**config.mk**
```make
export PLATFORM = ihp-sg13g2
export DESIGN_NAME = instr_issue_decoder
export DESIGN_NICKNAME = d
export VERILOG_FILES = /design/src/rtl/instr_issue_decoder.sv
export SDC_FILE = /design/constraint.sdc
export NUM_CORES = 1
export LEC_CHECK = 0
export ABC_AREA = 1
export BUFFER_PORTS_ARGS = -buffer_cell sg13g2_buf_4
export CORE_ASPECT_RATIO = 1.1
export CORE_MARGIN = 20
export CORE_UTILIZATION = 40
export CTS_BUF_LIST = sg13g2_buf_2
export DETAILED_ROUTE_END_ITERATION = 8
export PLACE_DENSITY_LB_ADDON = 0.2
export SLEW_MARGIN = 20
export SYNTH_ARGS = -nofsm -noshare
export SYNTH_HDL_FRONTEND = slang
export SYNTH_SLANG_ARGS = --single-unit
```
**constraint.sdc**
```tcl
create_clock -name clk -period 0.9 [get_ports clk]
set_input_delay 0.045 -clock clk [delete_from_list [all_inputs] [get_ports clk]]
set_output_delay 0.045 -clock clk [all_outputs]
set_load 0.02 [all_outputs]
```
**src/rtl/instr_issue_decoder.sv**
```systemverilog
// Instruction issue decoder: decodes, condition-checks and issues one instruction at a time
// to the ALU, holding conditional ones until in-flight flag writes land. Macro: ISSUE_PERF_CNT_EN.
module instr_issue_decoder (
    input  logic        clk,
    input  logic        rst_n,
    input  logic        in_valid,
    output logic        in_ready,
    input  logic [31:0] instr,
    input  logic [3:0]  flags,
    input  logic        flags_upd,
    output logic        out_valid,
    input  logic        out_ready,
    output logic [3:0]  opcode,
    output logic [2:0]  sr_cont,
    output logic [4:0]  sr_bit,
    output logic        s_bit,
    output logic [15:0] immediate,
    output logic [3:0]  rd,
    output logic [3:0]  rn,
    output logic [3:0]  rm,
    output logic        squash_o,
    output logic        illegal_o
`ifdef ISSUE_PERF_CNT_EN
    ,
    output logic [15:0] issue_cnt,
    output logic [15:0] squash_cnt
`endif
);

    // state   | meaning
    // S_EMPTY | nothing held, ready for a new instruction
    // S_WAIT  | conditional instruction held until pending flag writes drain
    // S_FULL  | instruction presented to the ALU (out_valid=1)
    typedef enum logic [1:0] {S_EMPTY, S_WAIT, S_FULL} state_t;

    state_t      state_q, state_d;
    logic [31:0] word_q, word_d;
    logic [1:0]  pending_q, pending_d;
    logic        squash_q, squash_d;
    logic        illegal_q, illegal_d;
    logic        accept, issue, issue_fw, is_writer;
    logic [3:0]  cond_q, cond_in;

    function automatic logic cond_pass(input logic [3:0] c, input logic [3:0] f);
        logic n, z, cf, v;
        {n, z, cf, v} = f;
        case (c)
            4'h0:    return 1'b1;
            4'h1:    return z;
            4'h2:    return ~z;
            4'h3:    return cf;
            4'h4:    return ~cf;
            4'h5:    return n;
            4'h6:    return ~n;
            4'h7:    return v;
            4'h8:    return ~v;
            4'h9:    return ~z & (n == v);
            4'hA:    return n == v;
            4'hB:    return n != v;
            4'hC:    return z | (n != v);
            default: return 1'b0;
        endcase
    endfunction

    function automatic logic op_legal(input logic [3:0] op);
        return (op <= 4'h8) || (op == 4'hD) || (op == 4'hE);
    endfunction

    assign cond_q    = word_q[31:28];
    assign cond_in   = instr[31:28];
    assign opcode    = word_q[27:24];
    assign s_bit     = word_q[23];
    assign sr_cont   = word_q[22:20];
    assign rd        = word_q[19:16];
    assign rn        = word_q[15:12];
    assign rm        = word_q[11:8];
    assign sr_bit    = word_q[7:3];
    assign immediate = word_q[15:0];
    assign squash_o  = squash_q;
    assign illegal_o = illegal_q;

    assign out_valid = (state_q == S_FULL);
    assign in_ready  = rst_n & ((state_q == S_EMPTY) | ((state_q == S_FULL) & out_ready))
                       & (pending_q != 2'd3);
    assign accept    = in_valid & in_ready;
    assign issue     = out_valid & out_ready;
    assign is_writer = word_q[23] | (word_q[27:24] == 4'h8);
    assign issue_fw  = issue & is_writer;

    always_comb begin
        state_d   = state_q;
        word_d    = word_q;
        pending_d = pending_q;
        squash_d  = 1'b0;
        illegal_d = 1'b0;

        // Saturate rather than wrap if the ALU is allowed to run far ahead of flag writes.
        if (issue_fw && !flags_upd) begin
            if (pending_q != 2'd3) pending_d = pending_q + 2'd1;
        end else if (flags_upd && !issue_fw && pending_q != 2'd0) begin
            pending_d = pending_q - 2'd1;
        end

        case (state_q)
            S_FULL: if (issue) state_d = S_EMPTY;
            S_WAIT: begin
                if (pending_q == 2'd0) begin
                    if (cond_pass(cond_q, flags)) begin
                        state_d = S_FULL;
                    end else begin
                        squash_d = 1'b1;
                        state_d  = S_EMPTY;
                    end
                end
            end
            default: ;
        endcase

        // A flag writer leaving this cycle makes the current flags stale too.
        if (accept) begin
            word_d = instr;
            if (!op_legal(instr[27:24]) || cond_in > 4'hC) begin
                illegal_d = 1'b1;
                state_d   = S_EMPTY;
            end else if (cond_in != 4'h0 && (pending_q != 2'd0 || issue_fw)) begin
                state_d = S_WAIT;
            end else if (cond_pass(cond_in, flags)) begin
                state_d = S_FULL;
            end else begin
                squash_d = 1'b1;
                state_d  = S_EMPTY;
            end
        end
    end

    always_ff @(posedge clk or negedge rst_n) begin
        if (!rst_n) begin
            state_q   <= S_EMPTY;
            word_q    <= '0;
            pending_q <= '0;
            squash_q  <= 1'b0;
            illegal_q <= 1'b0;
        end else begin
            state_q   <= state_d;
            word_q    <= word_d;
            pending_q <= pending_d;
            squash_q  <= squash_d;
            illegal_q <= illegal_d;
        end
    end

`ifdef ISSUE_PERF_CNT_EN
    logic [15:0] issue_cnt_q, squash_cnt_q;

    always_ff @(posedge clk or negedge rst_n) begin
        if (!rst_n) begin
            issue_cnt_q  <= '0;
            squash_cnt_q <= '0;
        end else begin
            if (issue)    issue_cnt_q  <= issue_cnt_q + 16'd1;
            if (squash_d) squash_cnt_q <= squash_cnt_q + 16'd1;
        end
    end

    assign issue_cnt  = issue_cnt_q;
    assign squash_cnt = squash_cnt_q;
`endif

endmodule

```
==> impl_results.md, run 1 <==
* Outcome: finished, violations left
* Failing checks: setup timing
* CP peak stage delay at 0.20 ns
* Crit path launch type: flip-flop
* Mapped Nets at 289
* DRT iter0 DRCs at 82
* Layout fillers at 427
* Grt total ovfl at 0
* RSZ-0062 raised after global routing: yes
* Xor and xnor fraction of the mapped netlist area at 1.54%
* R2R cell count at 10
* CTS Buffer Depth at 2
* Routability Congestion at 0.539
* Share of cells above drive strength 1 at 35.3%
* DR WL Metal4 at 206 um
* Initial antenna violation count at 0
* Largest family of logic cells by synthesized area: simple AND/OR/NAND/NOR gates
* Tapcells at 0
* Setup WS pre-CTS at -0.129 ns
* Htree depth at 3
* Max VDD drop at 3.46 mV
* R2r endpoint: state_q[1]$_DFFE_PN0P_
* First-pass GRT wire length at ~14000 um
* Tcrit/Tclk final at 112%
* CP delay by family, top: simple AND/OR/NAND/NOR gates
* Simple-gate share of the synthesized area at 19.4%
* Slew HR at 90.4%
* Finish-stage setup viols at 38
* Main area contributors after synthesis: dfrbpq_1 49%, mux2_1 12%, nand2_1 8.3%
* Die area at 18800 um^2
* Tmin final at 1.01 ns
* Seq cells post-synth at 38
* Starting Density at 41.6%
* F_max at 994 MHz
* WL Metal2 at 5060 um
* DIE HEIGHT at 142 um
* Hold path depth at 5
* Cells after Synth at 248
* Worst hold path class: primary input to flip-flop
* Setup ws final at -0.106 ns
* Compound-Gate Fraction of Synth Area at 5.77%
* Critical path cell sequence: buf_1 -> buf_1 -> nor2_1 -> and2_1 -> nor2_2 -> nor2b_2 -> inv_1 -> nand2_2 -> nor2_2 -> nor2b_2
* CP endpoint kind: flip-flop
* Start point of the worst hold path: flags_upd
* Number of cells on the critical path at 10
* Hold path endpoint: pending_q[1]$_DFFE_PN0P_
* Via count at 2010
* CTS root buf: buf_2
* CP max stage cell: dfrbpq_2
* Sequential share of the synthesized area at between 40% and 50%
* Yosys warns at 1
* Largest net degree at the start of global routing at 9
* Post-synthesis cell type count at 22
* Syn avg cell area at between 15 and 20 um^2
* CP Data Arrival Time at ~1.2 ns
* Port Buffers at 85
* Final hold violations at 0
* Clock Pin Slew Worst Setup and Hold Paths at roughly 0.070 ns
* Largest area contributor in the netlist: dfrbpq_1
* Clock sinks at 38
* Critical path required time at 1.04 ns
* DRT Wirelength at 9240 um
* DRC Markers at 0
* Wire length on Metal3 at 3980 um
* Clock Skews at 0.0141 ns
* Synth-to-Final Area Change at 62.5%
* Row count at 26
* Total GRT Usage at 6.93%
* Max-Cap Viols at 0
* Num CTS Buffers at 9
* Type of the worst setup path: flip-flop to flip-flop
* Die W at approximately 130 um
* Max FO, Critical Path at 3
* Final antenna-violating net count at 0
* Mux cell area share after synthesis at 11.5%
* TritonCTS clock tree: done
* WP buf/inv at 3
* Core area at roughly 9100 um^2
* Post-DP HPWL at 6750 um
* Top Ports at 86
* Avg WL per Cell at 23.2 um
* Static Leakage at 248 nW
* Post-synth top area share at 49.4%
* Mapped cell area at about 3800 um^2
* Least-Margin Pin Slew at between 0.2 and 0.25 ns
* Vias/cell at 5.04
* Number of global-route vias before repair at 2097
* R2R Path Start: pending_q[1]$_DFFE_PN0P_
* R2r setup slk at -0.11 ns
* Utilization after layout at between 60 and 70%
* First-pass detailed-route iteration total at 4
* # diodes at 0
* PD cells at 548 nW/um^2
* Final Max Tran Viols at 0
* Max-fanout violation count at 0
* Worst skew pair latency at 0.26 ns
* Final net count at 436
metrics by stage:
stage | std cells | power (mW) | setup TNS, ns | hold WS (ns) | instance area, um^2
5_1_grt | 399 | 3.46 | -4.74 | 0.0515 | 6130
4_1_cts | 395 | 3.36 | -1.94 | 0.0413 | 6010
3_3_place_gp | 341 | 2.61 | -1.67 | 0.217 | 5130
6_report | 399 | 3.35 | -2.49 | 0.0610 | 6130
2_1_floorplan | 248 | 2.41 | -0.142 | 0.142 | 3780
3_5_place_dp | 341 | 2.62 | -1.92 | 0.222 | 5130
repair_timing:
item,CTS,global route
hold buffers,31,0
setup endpoints to repair,37,40
gates resized for setup,18,16
pin swaps,0,6
setup buffers,8,6
gates cloned,0,0
hold endpoints to repair,31,0
report_power, final:
part           internal (mW)  switching [mW]  total (mW)
clock network          0.288           0.396       0.684
logic                  0.241           0.171       0.412
registers               2.25         0.00911        2.26
cell usage in the layout, fill, tap and decap left out, drive strengths merged:
master / Yosys / routed
buf: 45 / 163
nand2: 47 / 47
dfrbpq: 38 / 38
dlygate4sd3: 0 / 31
inv: 23 / 25
mux2: 24 / 24
nor2: 18 / 18
o21ai: 16 / 16
nand3: 13 / 13
a21oi: 8 / 8
nor2b: 4 / 4
nand2b: 3 / 3
and2: 3 / 3
xnor2: 2 / 2
xor2: 2 / 2
nor3: 2 / 2
Yosys cell counts:
cell / n
inv_4: 1
nand3_1: 13
nand2_2: 4
o21ai_1: 16
nor3_2: 1
buf_1: 41
nor3_1: 1
buf_2: 4
and2_1: 3
nand2b_1: 3
nor2_2: 2
nor2b_1: 3
nor2b_2: 1
xor2_1: 2
a21oi_1: 8
nor2_1: 16
inv_2: 1
dfrbpq_1: 38
mux2_1: 24
xnor2_1: 2
nand2_1: 43
inv_1: 21
cell type report:
type                       instances  area (um^2)  share of cell area (%)
clock buffer                      13          118                    1.93
clock inverter                     2         10.9                   0.178
inverter                          23          132                    2.16
multi-input combinational        142         1500                    24.5
sequential                        38         1870                    30.5
timing repair buffer             181         2490                    40.7
worst register-to-register path: stages (launching register included):
cell	delay, ns
dfrbpq_2	0.20
buf_1	0.06
buf_1	0.07
nor2_1	0.11
and2_1	0.14
nor2_2	0.03
nor2b_2	0.08
inv_1	0.05
nand2_2	0.06
nor2_2	0.05
nor2b_2	0.03
kinds of logic (layout without fill, tap and decap cells):
kind of cell / count (synthesis) / after routing
AND/OR/NAND/NOR: 90 / 90
buffers and inverters: 68 / 219
flip-flops: 38 / 38
AO/OA/AOI/OAI: 24 / 24
multiplexers: 24 / 24
XOR/XNOR: 4 / 4
flip-flops by register name, indices dropped and copies added, names as in the netlist:
name,flops
pending_q,2
squash_o,1
word_q,32
state_q,2
illegal_o,1
metal layers:
metal	GRT usage, %	share of wire, %	up-vias
Metal5	0	0	-
Metal2	18.6	55	890
Metal3	10.2	43	39
Metal1	-	-	1081
Metal4	0.154	2.2	0
worst max path at each step:
stage                        startpoint                endpoint  slack [ns]
2_1_floorplan  pending_q[0]$_DFFE_PN0P_  state_q[1]$_DFFE_PN0P_       -0.01
3_3_place_gp     state_q[1]$_DFFE_PN0P_  word_q[20]$_DFFE_PN0P_       -0.11
3_5_place_dp     state_q[1]$_DFFE_PN0P_  word_q[18]$_DFFE_PN0P_       -0.13
4_1_cts        pending_q[1]$_DFFE_PN0P_  state_q[1]$_DFFE_PN0P_       -0.10
5_1_grt          state_q[1]$_DFFE_PN0P_  state_q[1]$_DFFE_PN0P_       -0.20
6_report       pending_q[1]$_DFFE_PN0P_  state_q[1]$_DFFE_PN0P_       -0.11
Power figures use the tool's default switching activity.
==> run 2: changes to the inputs <==
HOLD_SLACK_MARGIN = 0.02   (was not set)
clock period = 1.2 ns   (was 0.9 ns; I/O delays follow)
==> impl_results.md, run 2 (synthesis results as in run 1) <==
* Final net count at approximately 390
* Commonest non-fill, non-tap cells in the layout: 87 x buf_4, 43 x nand2_1, 38 x dfrbpq_1, 33 x dlygate4sd3_1, 24 x mux2_1
* Num CTS Buffers at 9
* Via count at around 1.7k
* Synth-to-Final Area Change at 43.6%
* Initial antenna violation count at 0
* Finish-stage setup viols at 0
* Final hold violations at 0
* Type of the worst setup path: primary input to flip-flop
* DIE HEIGHT at approximately 140 um
* Starting Density at 41.6%
* Clock Skews at 0.00602 ns
* DRT Wirelength at 8070 um
* PD cells at 439 nW/um^2
* Tapcells at 0
* Max VDD drop at 8.71 mV
* Tcrit/Tclk final at about nine tenths
* DRC Markers at 0
* Max-Cap Viols at 0
* CP Data Arrival Time at 1.23 ns
* Static Leakage at 277 nW
* CP peak stage delay at ~0.35 ns
* Largest Register: word_q
* Die W at 133 um
* Row count at 26
* Worst hold path class: primary input to flip-flop
* Crit path launch type: primary input
* Outcome: finished clean
* Critical path required time at 1.33 ns
* Top Ports at 86
* Tmin final at between 1 and 1.5 ns
* RSZ-0062 raised after global routing: no
* Post-DP HPWL at 6340 um
* Crit-path most repeated cell: buf_4
* CP endpoint kind: flip-flop
* Critical path cell sequence: dlygate4sd3_1 -> buf_4 -> nand2_2 -> nor3_2 -> buf_4 -> buf_1 -> mux2_1
* Total GRT Usage at 6.02%
* Largest net degree at the start of global routing at 9
* Tot Pwr at 2.38 mW
* Number of global-route vias before repair at 1899
* Least-Margin Pin Slew at 0.224 ns
* CTS root buf: buf_2
* # diodes at 0
* Port Buffers at 85
* Htree depth at 3
* Regs by FF count: word_q: 32 flops, pending_q: 2 flops, state_q: 2 flops
* Layout fillers at between 400 and 500
* Slew HR at 91.1%
* First-pass GRT wire length at about 12000 um
* TritonCTS clock tree: done
* Clock Pin Slew Worst Setup and Hold Paths at 0.06 ns
* DRT iter0 DRCs at 33
* CP max stage cell: dlygate4sd3_1
* Core area at around 9000 um^2
* Share of cells above drive strength 1 at 31.6%
* Setup_tns at 0 ns
* Worst skew pair latency at 0.24 ns
* Avg WL per Cell at 23.4 um
* Vias/cell at roughly 5
* First-pass detailed-route iteration total at 4
* F_max at ~900 MHz
* Grt total ovfl at 0
* Die area at 18800 um^2
* Most common cell after layout, fill and taps aside: buf_4
* Max reg flops at 32
* Max FO, Critical Path at 8
* Final antenna-violating net count at 0
* Routability Congestion at about 0.53
* Clock sinks at 38
* Final Max Tran Viols at 0
* Max-fanout violation count at 0
* CTS Buffer Depth at 2
[run 2: per-layer routing]
layer	vias up	track usage, %	routed length [um]
Metal3	8	9.16	3550
Metal5	-	0	0
Metal1	975	-	-
Metal2	720	15.9	4470
Metal4	0	0	47
[run 2: critical path, delay by kind of cell]
family	cells	cell delay, ns
buffers and inverters	4	0.76
muxes	1	0.18
and+or+nand+nor	2	0.22
[run 2: area by class of cell]
cell class | count | area (um^2) | share of cell area (%)
repair buffers | 131 | 1890 | 34.8
flip-flops and latches | 38 | 1860 | 34.4
clock inverters | 2 | 10.9 | 0.201
multi-input cells | 142 | 1440 | 26.6
inverters | 23 | 132 | 2.45
clock buffers | 9 | 81.6 | 1.51
[run 2: final timing paths]
path	startpoint	to	slack (ns)	cells past startpoint
worst max-delay path	rst_n	word_q[16]$_DFFE_PN0P_	0.1	7
worst min-delay path	flags_upd	pending_q[1]$_DFFE_PN0P_	0.06	4
worst max register to register	pending_q[0]$_DFFE_PN0P_	word_q[16]$_DFFE_PN0P_	0.1	6
worst min register to register	word_q[25]$_DFFE_PN0P_	word_q[25]$_DFFE_PN0P_	0.32	2
max in group asynchronous	rst_n	word_q[3]$_DFFE_PN0P_	0.31	4
min in group asynchronous	rst_n	word_q[15]$_DFFE_PN0P_	0.38	2
[run 2: through the flow]
stage / hold slack, ns / area (um^2) / std cells / utilization (%) / setup slack (ns)
after floorplan: 0.157 / 3770 / 248 / - / 0.164
after global placement: 0.228 / 4780 / 301 / 52.8 / 0.152
after detailed placement: 0.233 / 4780 / 301 / 52.8 / 0.0898
after CTS: 0.0564 / 5410 / 345 / 59.7 / 0.0735
after global routing: 0.0529 / 5420 / 345 / 59.8 / 0.0113
final: 0.0618 / 5420 / 345 / 59.8 / 0.0966
[run 2: power breakdown]
part           internal [mW]  switching (mW)  total (mW)
Combinational          0.157           0.101       0.259
Clock                  0.153           0.268       0.421
Sequential              1.69          0.0129        1.70
Total                   2.00           0.382        2.38
[run 2: repair_timing]
item,4_1_cts,5_1_grt
endpoints found under the setup margin,0,2
hold buffers,33,0
setup buffers,0,0
hold endpoints to repair,34,0
resized for setup,0,1
==> run 3: changes to the inputs <==
CELL_PAD_IN_SITES_DETAIL_PLACEMENT = 1   (was not set)
CELL_PAD_IN_SITES_GLOBAL_PLACEMENT = 2   (was not set)
CORE_UTILIZATION = 34   (was 40)
==> impl_results.md, run 3 (synthesis results as in run 1) <==
* Type of the worst setup path: primary input to flip-flop
* Largest net degree at the start of global routing at 9
* Total GRT Usage at 6.44%
* Setup_tns at 0 ns
* Placed Area at 4800 um^2
* Most common cell after layout, fill and taps aside: buf_4
* Num CTS Buffers at 9
* Starting Density at 35.7%
* Clock sinks at 38
* Max reg flops at 32
* Largest Register: word_q
* Tapcells at 0
* Share of cells above drive strength 1 at a little under a third
* Post-route cell area at 5450 um^2
* Critical path required time at 1.33 ns
* PD cells at between 400 and 500 nW/um^2
* DRC Markers at 0
* Final antenna-violating net count at 0
* Number of global-route vias before repair at 2024
* Grt total ovfl at 0
* Placed cells at 304
* Finish-stage setup viols at 0
* CTS root buf: buf_2
* Setup WS pre-CTS at 0.0958 ns
* Regs by FF count: word_q: 32 flops, pending_q: 2 flops, state_q: 2 flops
* Routability Congestion at 0.529
* Slew HR at 90.4%
* Static Leakage at 331 nW
* Worst skew pair latency at 0.24 ns
* CTS Buffer Depth at 2
* Core area at 10600 um^2
* Top Ports at 86
* Max VDD drop at 4.73 mV
* Final hold violations at 0
* Vias/cell at between 5 and 6
* CP Data Arrival Time at 1.26 ns
* # diodes at 0
* Max-fanout violation count at 0
* Clock Skews at 0.00498 ns
* F_max at 886 MHz
* Max FO, Critical Path at 7
* Tmin final at between 1 and 1.5 ns
* DRT iter0 DRCs at between 90 and 100
* Outcome: finished clean
* Die W at between 100 and 150 um
* Port Buffers at 85
* Final Max Tran Viols at 0
* Synth-to-Final Area Change at 44.6%
* First-pass detailed-route iteration total at 4
* Worst hold path class: primary input to flip-flop
* Setup ws final at ~0.07 ns
* Initial antenna violation count at 0
* Max-Cap Viols at 0
* Least-Margin Pin Slew at 0.242 ns
* Row count at 28
* Via count at roughly 1.9k
* Utilization after layout at 51.6%
* Layout Cells excl Fill at 349
* Clock Pin Slew Worst Setup and Hold Paths at 0.06 ns
* RSZ-0062 raised after global routing: no
* Post-DP HPWL at 7460 um
* TritonCTS clock tree: done
* Crit path launch type: primary input
* Commonest non-fill, non-tap cells in the layout: 87 x buf_4, 43 x nand2_1, 38 x dfrbpq_1, 34 x dlygate4sd3_1, 24 x mux2_1
* Tcrit/Tclk final at between 90% and 100%
* DIE HEIGHT at 150 um
* Avg WL per Cell at 27.5 um
* Die area at 21100 um^2
* Htree depth at 3
* DRT Wirelength at ~9600 um
* Final net count at 390
* CP endpoint kind: flip-flop
* First-pass GRT wire length at 14700 um
==> run 3: metal layers <==
layer   share of wire, %  track usage [%]  wire length (um)
Metal4              0.47                0                45
Metal3                43             9.13              4090
Metal2                57             17.8              5470
Metal5                 0                0                 0
==> run 3: where the power goes <==
group / switching [mW] / internal (mW)
registers: 0.0140 / 1.68
logic: 0.114 / 0.161
clock network: 0.276 / 0.153
total: 0.403 / 2.00
==> run 3: worst paths after layout <==
path	start	to	slack, ns	cells past startpoint
setup / recovery	rst_n	word_q[11]$_DFFE_PN0P_	0.07	7
hold / removal	out_ready	pending_q[1]$_DFFE_PN0P_	0.18	6
setup reg to reg	pending_q[0]$_DFFE_PN0P_	word_q[11]$_DFFE_PN0P_	0.09	6
hold reg to reg	word_q[19]$_DFFE_PN0P_	word_q[19]$_DFFE_PN0P_	0.33	1
max in group asynchronous	rst_n	word_q[13]$_DFFE_PN0P_	0.12	5
min in group asynchronous	rst_n	word_q[10]$_DFFE_PN0P_	0.40	2
==> run 3: cell type report <==
cell class,instances,area (um^2)
fillers,717,5110
inverters,23,132
multi-input cells,142,1440
repair buffers,135,1920
flip-flops and latches,38,1860
clock buffers,9,81.6
clock inverters,2,10.9
==> run 3: repair_timing <==
| action | in CTS | in global routing |
|---|---|---|
| setup buffers | 0 | 0 |
| setup endpoints to repair | 0 | 1 |
| gates resized for setup | 0 | 1 |
| hold buffers | 32 | 2 |
| hold endpoints to repair | 34 | 2 |
==> run 3: per-stage QoR <==
| step | power, mW | hold WS (ns) |
|---|---|---|
| floorplan | 1.80 | 0.157 |
| global placement | 1.93 | 0.230 |
| detailed placement | 1.93 | 0.235 |
| CTS | 2.42 | 0.0207 |
| global route | 2.50 | 0.166 |
| finish | 2.40 | 0.180 |
==> run 3: critical path, stage by stage <==
cell and delay [ns]:
dlygate4sd3_1 0.35, buf_4 0.12, nand2_2 0.07, nor3_2 0.13, buf_1 0.15, buf_1 0.19
mux2_1 0.20
